**src/rtl/branch_resolve_unit_pkg.sv**
```systemverilog
// Shared sizes and state encoding for the branch resolve unit.
package branch_resolve_unit_pkg;

    // Default address width and prediction-queue sizing, kept in step with the BLT.
    localparam int BRU_ADDR_WIDTH = 16;
    localparam int BRU_DEPTH      = 8;
    localparam int BRU_DEPTH_LOG2 = 3;

    // Occupancy state of the prediction queue.
    typedef enum logic [1:0] {
        ST_IDLE  = 2'd0,
        ST_TRACK = 2'd1,
        ST_FULL  = 2'd2
    } bru_state_t;

endpackage

```
**src/rtl/branch_resolve_unit_pred_fifo.sv**
```systemverilog
// In-order store of fetch-time predictions {pc, taken, target}.
// A clear input empties the queue in one edge for mispredict recovery.
module branch_resolve_unit_pred_fifo #(
    parameter int W          = 33,
    parameter int DEPTH      = 8,
    parameter int DEPTH_LOG2 = 3
) (
    input  logic                  clk,
    input  logic                  reset,
    input  logic                  clear,
    input  logic                  wr_en,
    input  logic [W-1:0]          wr_data,
    input  logic                  rd_en,
    output logic [W-1:0]          rd_data,
    output logic [DEPTH_LOG2:0]   count
);

    logic [W-1:0]          mem [DEPTH];
    logic [DEPTH_LOG2-1:0] wr_ptr;
    logic [DEPTH_LOG2-1:0] rd_ptr;

    // Pointer and occupancy bookkeeping; clear and reset both empty the queue.
    always_ff @(posedge clk) begin
        if (reset || clear) begin
            wr_ptr <= '0;
            rd_ptr <= '0;
            count  <= '0;
        end else begin
            if (wr_en) wr_ptr <= wr_ptr + 1'b1;
            if (rd_en) rd_ptr <= rd_ptr + 1'b1;
            case ({wr_en, rd_en})
                2'b10:   count <= count + 1'b1;
                2'b01:   count <= count - 1'b1;
                default: count <= count;
            endcase
        end
    end

    // Entry storage; contents are don't-care after reset, so no reset here.
    always_ff @(posedge clk) begin
        if (wr_en) mem[wr_ptr] <= wr_data;
    end

    assign rd_data = mem[rd_ptr];

endmodule

```
**src/rtl/branch_resolve_unit.sv**
```systemverilog
// Branch resolve unit: checks each fetch-time prediction against the executed
// outcome in program order, trains the BLT, and redirects fetch on a mispredict.
module branch_resolve_unit
    import branch_resolve_unit_pkg::*;
#(
    parameter int ADDR_WIDTH = BRU_ADDR_WIDTH,
    parameter int DEPTH      = BRU_DEPTH,
    parameter int DEPTH_LOG2 = BRU_DEPTH_LOG2
) (
    input  logic                  clk,
    input  logic                  reset,
    input  logic                  push,
    input  logic [ADDR_WIDTH-1:0] push_pc,
    input  logic                  push_taken,
    input  logic [ADDR_WIDTH-1:0] push_target,
    output logic                  full,
    output logic [DEPTH_LOG2:0]   count,
    input  logic                  resolve,
    input  logic [ADDR_WIDTH-1:0] resolve_pc,
    input  logic                  resolve_taken,
    input  logic [ADDR_WIDTH-1:0] resolve_target,
    output logic                  blt_write,
    output logic [ADDR_WIDTH-1:0] blt_write_key,
    output logic [ADDR_WIDTH-1:0] blt_write_val,
    output logic                  blt_hit,
    output logic                  flush,
    output logic [ADDR_WIDTH-1:0] flush_pc,
    output logic                  error
);

    localparam int                ENTRY_W   = 2 * ADDR_WIDTH + 1;
    localparam logic [DEPTH_LOG2:0] DEPTH_CNT = (DEPTH_LOG2 + 1)'(DEPTH);

    // Corrected fetch address: the real target if taken, else the fall-through.
    function automatic logic [ADDR_WIDTH-1:0] redirect_pc(
        input logic                  taken,
        input logic [ADDR_WIDTH-1:0] target,
        input logic [ADDR_WIDTH-1:0] pc
    );
        return taken ? target : pc + 1'b1;
    endfunction

    bru_state_t            state;
    bru_state_t            state_next;
    logic [DEPTH_LOG2:0]   count_next;
    logic                  empty;

    logic [ENTRY_W-1:0]    head;
    logic [ADDR_WIDTH-1:0] head_pc;
    logic                  head_taken;
    logic [ADDR_WIDTH-1:0] head_target;

    logic                  pop;
    logic                  pc_mismatch;
    logic                  mispredict;
    logic                  do_flush;
    logic                  train;
    logic                  push_ok;
    logic                  overflow;
    logic                  err_next;

    assign {head_pc, head_taken, head_target} = head;

    assign full  = (state == ST_FULL);
    assign empty = (state == ST_IDLE);

    // Resolve decision for the oldest prediction, all derived from the head entry.
    always_comb begin
        pop         = resolve & ~empty;
        pc_mismatch = pop & (head_pc != resolve_pc);
        mispredict  = (head_taken != resolve_taken) |
                      (resolve_taken & (head_target != resolve_target));
        do_flush    = pop & (pc_mismatch | mispredict);
        train       = pop & ~pc_mismatch;
        // A push in the same cycle as a redirect is on the wrong path and is dropped silently.
        push_ok     = push & (~full | pop) & ~do_flush;
        overflow    = push & full & ~pop;
        err_next    = (resolve & empty) | overflow | pc_mismatch;
    end

    branch_resolve_unit_pred_fifo #(
        .W          (ENTRY_W),
        .DEPTH      (DEPTH),
        .DEPTH_LOG2 (DEPTH_LOG2)
    ) u_pred_fifo (
        .clk     (clk),
        .reset   (reset),
        .clear   (do_flush),
        .wr_en   (push_ok),
        .wr_data ({push_pc, push_taken, push_target}),
        .rd_en   (pop),
        .rd_data (head),
        .count   (count)
    );

    // Occupancy state register.
    always_ff @(posedge clk) begin
        if (reset) state <= ST_IDLE;
        else       state <= state_next;
    end

    // Next occupancy and state, tracking the queue count edge for edge.
    always_comb begin
        count_next = count;
        state_next = state;
        if (do_flush)            count_next = '0;
        else if (push_ok && !pop) count_next = count + 1'b1;
        else if (!push_ok && pop) count_next = count - 1'b1;

        if (do_flush || count_next == '0) state_next = ST_IDLE;
        else if (count_next == DEPTH_CNT)  state_next = ST_FULL;
        else                               state_next = ST_TRACK;
    end

    // Registered outputs: strobes pulse for one cycle, payloads hold until the next strobe.
    always_ff @(posedge clk) begin
        if (reset) begin
            blt_write     <= 1'b0;
            blt_write_key <= '0;
            blt_write_val <= '0;
            blt_hit       <= 1'b0;
            flush         <= 1'b0;
            flush_pc      <= '0;
            error         <= 1'b0;
        end else begin
            blt_write <= train;
            flush     <= do_flush;
            error     <= err_next;
            if (train) begin
                blt_write_key <= resolve_pc;
                blt_write_val <= resolve_target;
                blt_hit       <= resolve_taken;
            end
            if (do_flush) begin
                flush_pc <= redirect_pc(resolve_taken, resolve_target, resolve_pc);
            end
        end
    end

endmodule

```
**config.mk**
```make
export PLATFORM = asap7
export DESIGN_NAME = branch_resolve_unit
export DESIGN_NICKNAME = d
export VERILOG_FILES = /design/src/rtl/branch_resolve_unit_pkg.sv /design/src/rtl/branch_resolve_unit_pred_fifo.sv /design/src/rtl/branch_resolve_unit.sv
export SDC_FILE = /design/constraint.sdc
export NUM_CORES = 1
export LEC_CHECK = 0
export BUFFER_PORTS_ARGS = -buffer_cell BUFx2_ASAP7_75t_R
export CAP_MARGIN = 40
export CORE_MARGIN = 1
export CORE_UTILIZATION = 45
export CORNER = WC
export CTS_BUF_LIST = BUFx4_ASAP7_75t_R
export DETAILED_ROUTE_END_ITERATION = 8
export GPL_ROUTABILITY_DRIVEN = 0
export PLACE_DENSITY = 0.72
export SYNTH_ARGS = -nofsm -noshare
export SYNTH_HDL_FRONTEND = slang
export SYNTH_SLANG_ARGS = --single-unit
```
**constraint.sdc**
```tcl
# times in ps, capacitances in fF
create_clock -name clk -period 830 [get_ports clk]
set_input_delay 41.5 -clock clk [delete_from_list [all_inputs] [get_ports clk]]
set_output_delay 41.5 -clock clk [all_outputs]
set_load 5 [all_outputs]
```
Yosys cells after proc, flatten, opt, wreduce, memory -nomap -nowiden
Memories as Yosys holds them, arrays and structs flattened. A register that Yosys moved wholly into a read port is not among the register bits. Cells that the tools add are included.

Add/sub/neg operators: 5. Equal/unequal tests: 7. Mux-type cells: 10. Bitwise operators: 20. Reductions and logical operators: 10.

Operators by type and width (count): $ne A16 B16 Y1 (2); $add A16 B1 Y16 const B (1); $mux W16 (1); $mux W4 (3); $and A1 B1 Y1 (10); $pmux W4 S2 (1); $add A3 B1 Y3 const B (2); $mux W3 (2); $not A1 Y1 (5); $or A1 B1 Y1 (5); $add A4 B1 Y4 const B (1); $eq A2 B2 Y1 const B (2); $eq A4 B4 Y1 const B (1); $logic_not A4 Y1 (1); $sub A4 B1 Y4 const B (1); $eq A2 B1 Y1 const B (1); $logic_and A1 B1 Y1 (2); $logic_not A1 Y1 (2); $logic_not A2 Y1 (1); $logic_or A1 B1 Y1 (2); $mux W1 (2); $mux W2 (1); $reduce_bool A2 Y1 (1); $reduce_or A2 Y1 (1); $ne A1 B1 Y1 (1).

Register bits after elaboration: 64. Memory bits (writable): 264. Input port bits: 70. Output and inout bits: 57. Memories: 1.

Memories: u_pred_fifo.mem (words 8, bits a word 33, rd ports 1, clocked after memory_dff 1, write ports 1, RTL line branch_resolve_unit_pred_fifo.sv:18) `logic [W-1:0] mem [DEPTH];`.

Longest topological paths before layout
Gate-level depths: netlist of run 1.

Word-level depth: 16. Mapped depth: 16. Depth with buffers taken out: 10.

Hierarchy
Synthesis of run 1 repeated with hierarchy kept, for this count alone.

Cells, all modules: 1856. Area total of the unflattened synthesis: 236.021 um2.

By module, submodules not included: branch_resolve_unit_pred_fifo (times used 1, cells each 1440, area each 185.414 um2, seq. area each 80.773 um2); branch_resolve_unit (times used 1, cells each 416, area each 50.607 um2, seq. area each 15.746 um2).

Least setup slack after synthesis of run 1
OpenSTA, ideal clock, no wires.

Kind: register -> register. Start: register (tool-made name). End: register flush_pc[12]. Data arrival time: 715.2 ps. Data required time: 802.4 ps. Slack: 87.2 ps. Cell stages (with the launch flop): 15. Buffers on the path: 6. Clock period less this slack: 742.8 ps. Cell sequence: DFFHQNx1 > BUFx2 > BUFx3 > BUFx3 > AOI211x1 > OA21x2 > OR4x1 > OR5x1 > OA31x2 > OAI21x1 > BUFx6f > AND2x2 > BUFx3 > AO32x1 > BUFx2.

RTL lines: to (signal assigned) (RTL line branch_resolve_unit.sv:135) `flush_pc <= redirect_pc(resolve_taken, resolve_target, resolve_pc);`; to (decl) (RTL line branch_resolve_unit.sv:27) `output logic [ADDR_WIDTH-1:0] flush_pc,`.

==> flow_summary.yaml, run 1 <==
clock_network:
  cts_htree_levels: 2
  cts_tree: "built"
  cts-buffers-inserted: 56
  clkSinkCount: 331
  clk_latency_ps: 157
  clockRootBuffer: "BUFx4"
  clkSlewWorstSetupHoldPaths_ps: 31
  clk_path_buf_depth: 3
yosys:
  synth_top_flop_cell: "DFFHQNx1"
  ys_seq_area_share_pct: 39.74
  synth_area_leader_cell: "DFFHQNx1"
  netlist_area_um2: 242.9
  synth_cell_types: 34
  synth_top_area_share_pct: 39.74
  netlist_top_cells_count: "347 x INVx1, 331 x DFFHQNx1, 289 x AND3x1, 249 x AO21x1, 158 x NAND2x1"
  synth_fp_nets: 2118
  yosysWarnings: 1
  avgSynthCellArea_um2: 0.1186
  async_reset_ff_share_pct: 0
  yosys-top-cells-area: "DFFHQNx1 40%, AND3x1 10%, AO21x1 9.0%"
  synth.most_common_cell: "INVx1"
  synth_cells: 2048
  ys_ff_latch: 331
routing:
  wirelength_um: 6414
  wl_m2_um: 2293
  wl_per_cell_um: 2.503
  vias_per_cell: 7.636
  routed-wl-m3_um: 3051
  drt_pass1_iterations: 4
  wl_m4_um: 926
  vias: 19570
  route.detailed.drc: 0
  drt_iter0_drc: 527
  antenna_left: 0
pwr:
  cellLeakagePower_nw: 3783
  combPwrFrac_pct: 30.5
  p_seq_share_pct: 46.8
  switching_share_pct: 29.35
  pwr-share-clk_pct: 22.6
  power_density_nw_per_um2: 4206
  total_power_mw: 1.177
  ir_drop_mv: 1.180
  p_sw_mw: 0.3455
  internal-power_mw: 0.8279
timing:
  tightest_slew_ps: 291.1
  hold_viol_final: 0
  fin_crit_ps: 829.3
  grt_setup_unrepaired: "true"
  fmax_ghz: 1.206
  fin_skew_ps: 13.90
  final-setup-viol-count: 0
  slew_headroom_pct: 9.017
  fin_crit_sh_pct: 99.91
  drv_slew: 0
global_route:
  grtUsageTotal_pct: 11.43
  gr-total-overflow: 0
  grt_pass1_wl_um: 9274
  grt_pass1_vias: 17030
  grt_max_degree: 52
finish:
  drive_gt1_share_pct: 35.65
  antennaDiodeCount: 0
  nFillCells: 2566
  final_cells: 2563
  layout.nets: 2433
  area_growth_pct: 15.24
critical_path:
  cp-end-kind: "flop"
  crit_type: "flop to flop"
  crit_fanout: 40
  critPathArrivalTime_ps: 960
  start_kind: "flop"
  critPathRequiredTime_ps: 960
floorplan:
  pin_count: 127
  fp.dieH_um: 25.23
  num_rows: 85
  die-area_um2: 636.7
  start_util_pct: 45.69
  core_um2: 531.7
  die_x_um: 25.23
place:
  placed_cells: 2240
  portBuffers: 126
  hpwl_um: 4032
hold_path:
  hold_class: "input port to flop"
status:
  run_status: "completed"
flow_run:
  cap_viol_max_count: 0
cell usage in the layout (no fill, tap or decap), types with 4 or more instances in the layout:
cell      instances
DFFHQNx1        328
XNOR2x2          15
OR5x1             5
AO32x1            5
INVx2            11
AND4x1            6
AND3x1          289
BUFx4            78
AO21x1          249
OR4x1            13
AO21x2          100
BUFx3            14
AOI211x1         23
BUFx2           375
BUFx10            4
XOR2x2            5
NOR3x1           15
BUFx12f          14
NAND2x1         155
BUFx4f            4
BUFx6f           35
INVx1           346
AND2x2           13
OAI21x1          12
OR2x2             6
OR3x1            32
NOR2x1           48
OA21x2           30
AOI21x1           8
OA211x2         132
AO22x1            5
flip-flops by register name, indices dropped and copies added, names as in the netlist, 2 cells and up, named ones only:
name and cells:
blt_write_key 16, blt_write_val 16, flush_pc 16, state 2
u_pred_fifo.count 4, u_pred_fifo.mem 264, u_pred_fifo.rd_ptr 3, u_pred_fifo.wr_ptr 3
stage by stage:
stage                     hold WS [ps]  util, %  TNS (ps)  cell area, um^2  setup WS, ps
after global routing            0.5361    52.65    -88.08            279.9        -6.674
after floorplan                  36.85        -         0            242.9         87.21
after CTS                       0.2338    51.23         0            272.4       0.09071
final                            9.632    52.65         0            279.9        0.7496
after detailed placement         75.88    47.14         0            250.6         9.611
after global placement           75.35    47.14         0            250.6         15.83
critical path: stages, from the launching register on:
cell and delay [ps]:
DFFHQNx3 115, BUFx6f 43, BUFx12f 33, BUFx12f 29, BUFx12f 32, OA211x2 55
OR3x1 48, NAND2x1 25, XNOR2x2 56, OR4x1 71, OA31x2 49, OAI21x1 33
BUFx2 40, BUFx6f 32, BUFx10 49, AND3x1 46, AO21x1 26
path summary, 6_finish.rpt:
check,depth (start not counted),slack [ps],start,to
setup / recovery,16,0.7,flop,u_pred_fifo.mem[7][8]$_DFFE_PP_
hold / removal,5,10,push_pc[11],u_pred_fifo.mem[3][28]$_DFFE_PP_
setup reg to reg,16,0.7,flop,u_pred_fifo.mem[7][8]$_DFFE_PP_
hold reg to reg,2,96,flush_pc[8]$_SDFFE_PP0P_,flush_pc[8]$_SDFFE_PP0P_
power groups by stage:
stage | clock network (mW) | logic (mW) | registers (mW)
2_1_floorplan | 0 | 0.285 | 0.559
3_3_place_gp | 0 | 0.320 | 0.564
3_5_place_dp | 0 | 0.323 | 0.565
4_1_cts | 0.266 | 0.337 | 0.551
5_1_grt | 0.280 | 0.374 | 0.555
6_report | 0.267 | 0.359 | 0.551
timing repair:
| action | 4_1_cts | 5_1_grt |
|---|---|---|
| hold buffers | 180 | 30 |
| setup buffers | 0 | 19 |
| hold endpoints to repair | 318 | 109 |
| setup endpoints to repair | 8 | 305 |
| resized for setup | 2 | 78 |
| pin swaps | 0 | 17 |
| cloned | 0 | 8 |
layout make-up:
cell class                 count  area, um^2  area share (%)
clock buffer                  78       7.961           2.844
clock inverter                10      0.5978          0.2136
inverter                     348       15.25           5.448
multi-input combinational   1177       115.6           41.29
sequential                   331       96.59           34.51
tap                          170       4.957           1.771
timing repair buffer         449       38.97           13.92
kinds of logic after synthesis:
logic type / Yosys count / synth area share (%)
compound gates: 570 / 24.38
xor+xnor: 20 / 1.321
simple gates: 587 / 21.79
flops: 331 / 39.74
buf+inv: 540 / 12.77
routing by layer:
metal | track usage, % | share of wire (%) | up-vias
M1 | - | - | 7400
M2 | 27.60 | 36 | 10400
M3 | 22.75 | 48 | 1613
M4 | 3.155 | 14 | 157
M5 | 2.099 | 2.2 | 2
M6 | 0 | 0 | 0
M7 | 0 | 0 | -
No activity file was read; power rests on OpenSTA's default activity.
==> run 2, diff against run 1 <==
Settings changed: RECOVER_POWER from default to 50.
==> run 2 against run 1 <==
Via count about the same. Total power hardly changed. Combinational power is essentially flat. Register-to-register slack is essentially flat. Final area about the same. Setup slack is essentially flat. Global-route usage stayed put. Count of clock-buffer cells in the layout stayed put. Die area unchanged. Critical path type unchanged. Critical endpoint unchanged. Largest cell class unchanged.
==> flow_summary.yaml, run 2 (synthesis gave the netlist of run 1 again) <==
pwr:
  p_seq_share_pct: 46.8
  pwr-share-clk_pct: 22.6
  switching_share_pct: 29.35
  internal-power_mw: 0.8279
  p_sw_mw: 0.3455
  total_power_mw: 1.177
  power_density_nw_per_um2: 4207
  combPwrFrac_pct: 30.5
  ir_drop_mv: 1.180
  cellLeakagePower_nw: 3779
clock_network:
  cts-buffers-inserted: 56
  clockRootBuffer: "BUFx4"
  cts_htree_levels: 2
  clk_path_buf_depth: 3
  clkSlewWorstSetupHoldPaths_ps: 31
  cts_tree: "built"
  clkSinkCount: 331
  clk_latency_ps: 157
hold_path:
  hold_class: "input port to flop"
  hp-start: "push_pc[11]"
timing:
  grt_setup_unrepaired: "true"
  holdWs_ps: 9.629
  hold_viol_final: 0
  slew_headroom_pct: 9.017
  drv_slew: 0
  fin_crit_sh_pct: 99.91
  fin_skew_ps: 13.81
  fin_crit_ps: 829.3
  tightest_slew_ps: 291.1
  fmax_ghz: 1.206
  final-setup-viol-count: 0
  setup_tns_ps: 0
finish:
  largest_register_ffs: 264
  nFillCells: 2568
  seqCellArea_um2: 96.59
  design_area_um2: 279.8
  top_register: "u_pred_fifo.mem"
  antennaDiodeCount: 0
  drive_gt1_share_pct: 35.65
  final_common_cell: "BUFx2"
  multi_input_area_um2: 115.6
  utilization_pct: 52.64
  layout.nets: 2433
  area_growth_pct: 15.21
  final_cell_mix: "376 x BUFx2, 346 x INVx1, 328 x DFFHQNx1"
critical_path:
  crit_type: "flop to flop"
  start_kind: "flop"
  critPathRequiredTime_ps: 960
  crit_fanout: 40
  cp-end-kind: "flop"
  critPathArrivalTime_ps: 960
floorplan:
  pin_count: 127
  die-area_um2: 636.7
  fp.dieH_um: 25.23
  core_um2: 531.7
  num_rows: 85
  start_util_pct: 45.69
  die_x_um: 25.23
flow_run:
  cap_viol_max_count: 0
routing:
  wirelength_um: 6414
  drt_iter0_drc: 527
  antenna_left: 0
  drt_pass1_iterations: 4
  vias_per_cell: 7.635
  vias: 19570
  route.detailed.drc: 0
  wl_per_cell_um: 2.503
global_route:
  grtUsageTotal_pct: 11.43
  grt_max_degree: 52
  grt_pass1_vias: 17030
  grt_pass1_wl_um: 9274
  gr-total-overflow: 0
place:
  portBuffers: 126
  placed_cell_area_um2: 250.6
  hpwl_um: 4032
status:
  run_status: "completed"
==> run 2: cell types whose count changed in the layout (fill, tap and decap cells not counted) <==
| cell | change |
|---|---|
| BUFx2 | +1 |
| BUFx6f | -1 |
==> run 2: power by group through the flow <==
| stage | combinational (mW) | clock (mW) | sequential [mW] |
|---|---|---|---|
| after floorplan | 0.285 | 0 | 0.559 |
| after global placement | 0.320 | 0 | 0.564 |
| after detailed placement | 0.323 | 0 | 0.565 |
| after CTS | 0.337 | 0.266 | 0.551 |
| after global routing | 0.374 | 0.280 | 0.555 |
| final | 0.359 | 0.267 | 0.551 |
==> run 2: critical path, cell delays in order (launching register included) <==
cell and delay [ps]:
DFFHQNx3 115, BUFx6f 43, BUFx12f 33, BUFx12f 29
BUFx12f 32, OA211x2 55, OR3x1 48, NAND2x1 25
XNOR2x2 56, OR4x1 71, OA31x2 49, OAI21x1 33
BUFx2 40, BUFx6f 32, BUFx10 49, AND3x1 46
AO21x1 26
==> run 2: final timing paths <==
path | end | slack, ps | cells past startpoint
min reg2reg | flush_pc[8]$_SDFFE_PP0P_ | 96 | 2
max reg2reg | u_pred_fifo.mem[7][8]$_DFFE_PP_ | 0.7 | 16
max | u_pred_fifo.mem[7][8]$_DFFE_PP_ | 0.7 | 16
min | u_pred_fifo.mem[3][28]$_DFFE_PP_ | 10 | 5
==> run 2: metal layers <==
| layer | global-route usage (%) | vias to the layer above | wire [um] |
|---|---|---|---|
| M1 | - | 7400 | - |
| M7 | 0 | - | 0 |
| M3 | 22.75 | 1612 | 3051 |
| M2 | 27.60 | 10400 | 2293 |
| M4 | 3.155 | 157 | 926 |
| M5 | 2.099 | 2 | 141 |
| M6 | 0 | 0 | 0 |
==> run 2: timing repair <==
item | 4_1_cts | 5_1_grt
hold endpoints to repair | 318 | 109
gates cloned | 0 | 8
pin swaps | 0 | 17
setup endpoints to repair | 8 | 305
hold buffers | 180 | 30
setup buffers | 0 | 19
resized for setup | 2 | 78
==> run 2: cell type report <==
type / count / area share, %
clock buffer: 78 / 2.845
multi-input combinational: 1177 / 41.30
timing repair buffer: 449 / 13.90
tap: 170 / 1.771
inverter: 348 / 5.450
clock inverter: 10 / 0.2136
sequential: 331 / 34.52
==> run 2: metrics by stage <==
step | worst slack, ps | cells
detailed placement | 9.611 | 2240
CTS | 0.09071 | 2508
global route | -6.674 | 2563
global placement | 15.83 | 2240
finish | 0.7456 | 2563
floorplan | 87.21 | 2048
==> run 3, diff against run 2 <==
Settings changed: SETUP_SLACK_MARGIN from default to 2.0.
==> run 3 against run 2 <==
Clock power is essentially flat. Die area unchanged. Sequential power is essentially flat. Cell count stayed put. Sequential cell count stayed put. Count of clock-buffer cells in the layout unchanged. Clock skew rose by 0.41 ps. Worst hold slack worse by 0.76 ps. Combinational power barely moved. Largest cell class unchanged. Critical path depth up 2. First-iteration DRC count shrank 0.57%. Final area grew 0.28%.
==> flow_summary.yaml, run 3 (synthesis gave the netlist of run 1 again) <==
finish:
  antennaDiodeCount: 0
  multi_input_area_um2: 115.6
  largest_register_ffs: 264
  area_growth_pct: 15.53
  final_common_cell: "BUFx2"
  design_area_um2: 280.6
  final_cells: 2563
  final_cell_mix: "373 x BUFx2, 346 x INVx1, 328 x DFFHQNx1"
  top_register: "u_pred_fifo.mem"
  seqCellArea_um2: 96.59
  drive_gt1_share_pct: 35.56
  layout.nets: 2433
  nFillCells: 2561
clock_network:
  clkSinkCount: 331
  clockRootBuffer: "BUFx4"
  clk_latency_ps: 157
  clkSlewWorstSetupHoldPaths_ps: 31
  cts_htree_levels: 2
  cts-buffers-inserted: 56
  clk_path_buf_depth: 3
  cts_tree: "built"
floorplan:
  die-area_um2: 636.7
  start_util_pct: 45.69
  die_x_um: 25.23
  pin_count: 127
  num_rows: 85
  core_um2: 531.7
  fp.dieH_um: 25.23
hold_path:
  min_to: "u_pred_fifo.mem[3][28]$_DFFE_PP_"
  hp-start: "push_pc[11]"
  hold_path_depth: 5
  hold_class: "input port to flop"
pwr:
  ir_drop_mv: 1.200
  total_power_mw: 1.179
  power_density_nw_per_um2: 4200
  cellLeakagePower_nw: 3815
place:
  placed_cell_area_um2: 250.6
  hpwl_um: 4032
  placed_cells: 2240
  portBuffers: 126
timing:
  drv_slew: 0
  final-setup-viol-count: 0
  holdWs_ps: 8.868
  slew_headroom_pct: 6.086
  hold_viol_final: 0
  setup_tns_ps: 0
  grt_setup_unrepaired: "true"
  fin_crit_sh_pct: 99.46
  tightest_slew_ps: 300.5
  fmax_ghz: 1.211
  fin_crit_ps: 825.5
  fin_skew_ps: 14.22
critical_path:
  cp_slowest_stage_delay_ps: 122
  crit_type: "flop to flop"
  r2r_slack_ps: 4
  worst-path-buf-inv: 9
  start_kind: "flop"
  crit_fanout: 13
  critPathArrivalTime_ps: 953
  r2r_end: "u_pred_fifo.mem[2][15]$_DFFE_PP_"
  cp-end-kind: "flop"
  slowest_stage: "DFFHQNx3"
  cpLargestDelayFamily: "buffers and inverters"
  ff2ff_path_depth: 18
  cp_common_cell: "BUFx12f"
  crit_path_cell_trace: "BUFx12f > BUFx12f > BUFx12f > BUFx12f > BUFx2 > NOR2x1 > AO21x1 > AOI211x1 > OA21x2 > OR4x1 > OR3x1 > OAI21x1 > BUFx6f > BUFx12f > BUFx6f > BUFx12f > AND3x1 > AO21x1"
  critPathRequiredTime_ps: 958
global_route:
  grt_pass1_vias: 17010
  gr-total-overflow: 0
  grt_max_degree: 52
  grtUsageTotal_pct: 11.44
  grt_pass1_wl_um: 9284
routing:
  antenna_left: 0
  drt_pass1_iterations: 4
  route.detailed.drc: 0
  vias: 19590
  wl_per_cell_um: 2.493
  vias_per_cell: 7.645
  wirelength_um: 6389
  drt_iter0_drc: 524
status:
  run_status: "completed"
flow_run:
  cap_viol_max_count: 0
-- run 3: worst register-to-register path, stage by stage, from the launching register on --
cell	delay (ps)
DFFHQNx3	122
BUFx12f	42
BUFx12f	35
BUFx12f	34
BUFx12f	27
BUFx2	32
NOR2x1	15
AO21x1	27
AOI211x1	52
OA21x2	61
OR4x1	64
OR3x1	55
OAI21x1	30
BUFx6f	34
BUFx12f	24
BUFx6f	36
BUFx12f	37
AND3x1	41
AO21x1	25
-- run 3: metal layers --
metal / routed length (um) / track usage [%]
M7: 0 / 0
M6: 4 / 0
M5: 152 / 2.099
M4: 909 / 3.282
M3: 3024 / 22.71
M2: 2297 / 27.60
-- run 3: worst max path at each step --
stage,cells after the start,end
3_3_place_gp,15,u_pred_fifo.mem[7][13]$_DFFE_PP_
4_1_cts,15,u_pred_fifo.mem[5][20]$_DFFE_PP_
2_1_floorplan,14,flush_pc[12]$_SDFFE_PP0P_
6_report,18,u_pred_fifo.mem[2][15]$_DFFE_PP_
3_5_place_dp,13,u_pred_fifo.mem[5][20]$_DFFE_PP_
5_1_grt,17,u_pred_fifo.mem[5][15]$_DFFE_PP_
-- run 3: power breakdown --
part	leakage (nW)	internal, mW	switching [mW]	total, mW
sequential	894	0.512	0.0386	0.551
combinational	2780	0.186	0.173	0.362
clock	136	0.133	0.133	0.266
-- run 3: area by class of cell --
type / count / share of cell area [%]
Multi-Input combinational cell: 1177 / 41.18
Sequential cell: 331 / 34.42
Timing Repair Buffer: 449 / 14.15
Inverter: 348 / 5.434
Clock buffer: 78 / 2.837
Tap cell: 170 / 1.766
Clock inverter: 10 / 0.2130
-- run 3: what timing repair did --
action	4_1_cts	5_1_grt
endpoints found under the hold margin	318	106
hold buffers	180	28
setup endpoints to repair	29	304
setup buffers	0	17
gates resized for setup	3	84
cloned	0	10
pin swaps	0	12
-- run 3: metrics by stage --
step                      util (%)  worst slack, ps
final                        52.78            4.468
after global routing         52.78           -4.916
after CTS                    51.23            3.922
after detailed placement     47.14            9.611
after global placement       47.14            15.83
after floorplan                  -            87.21
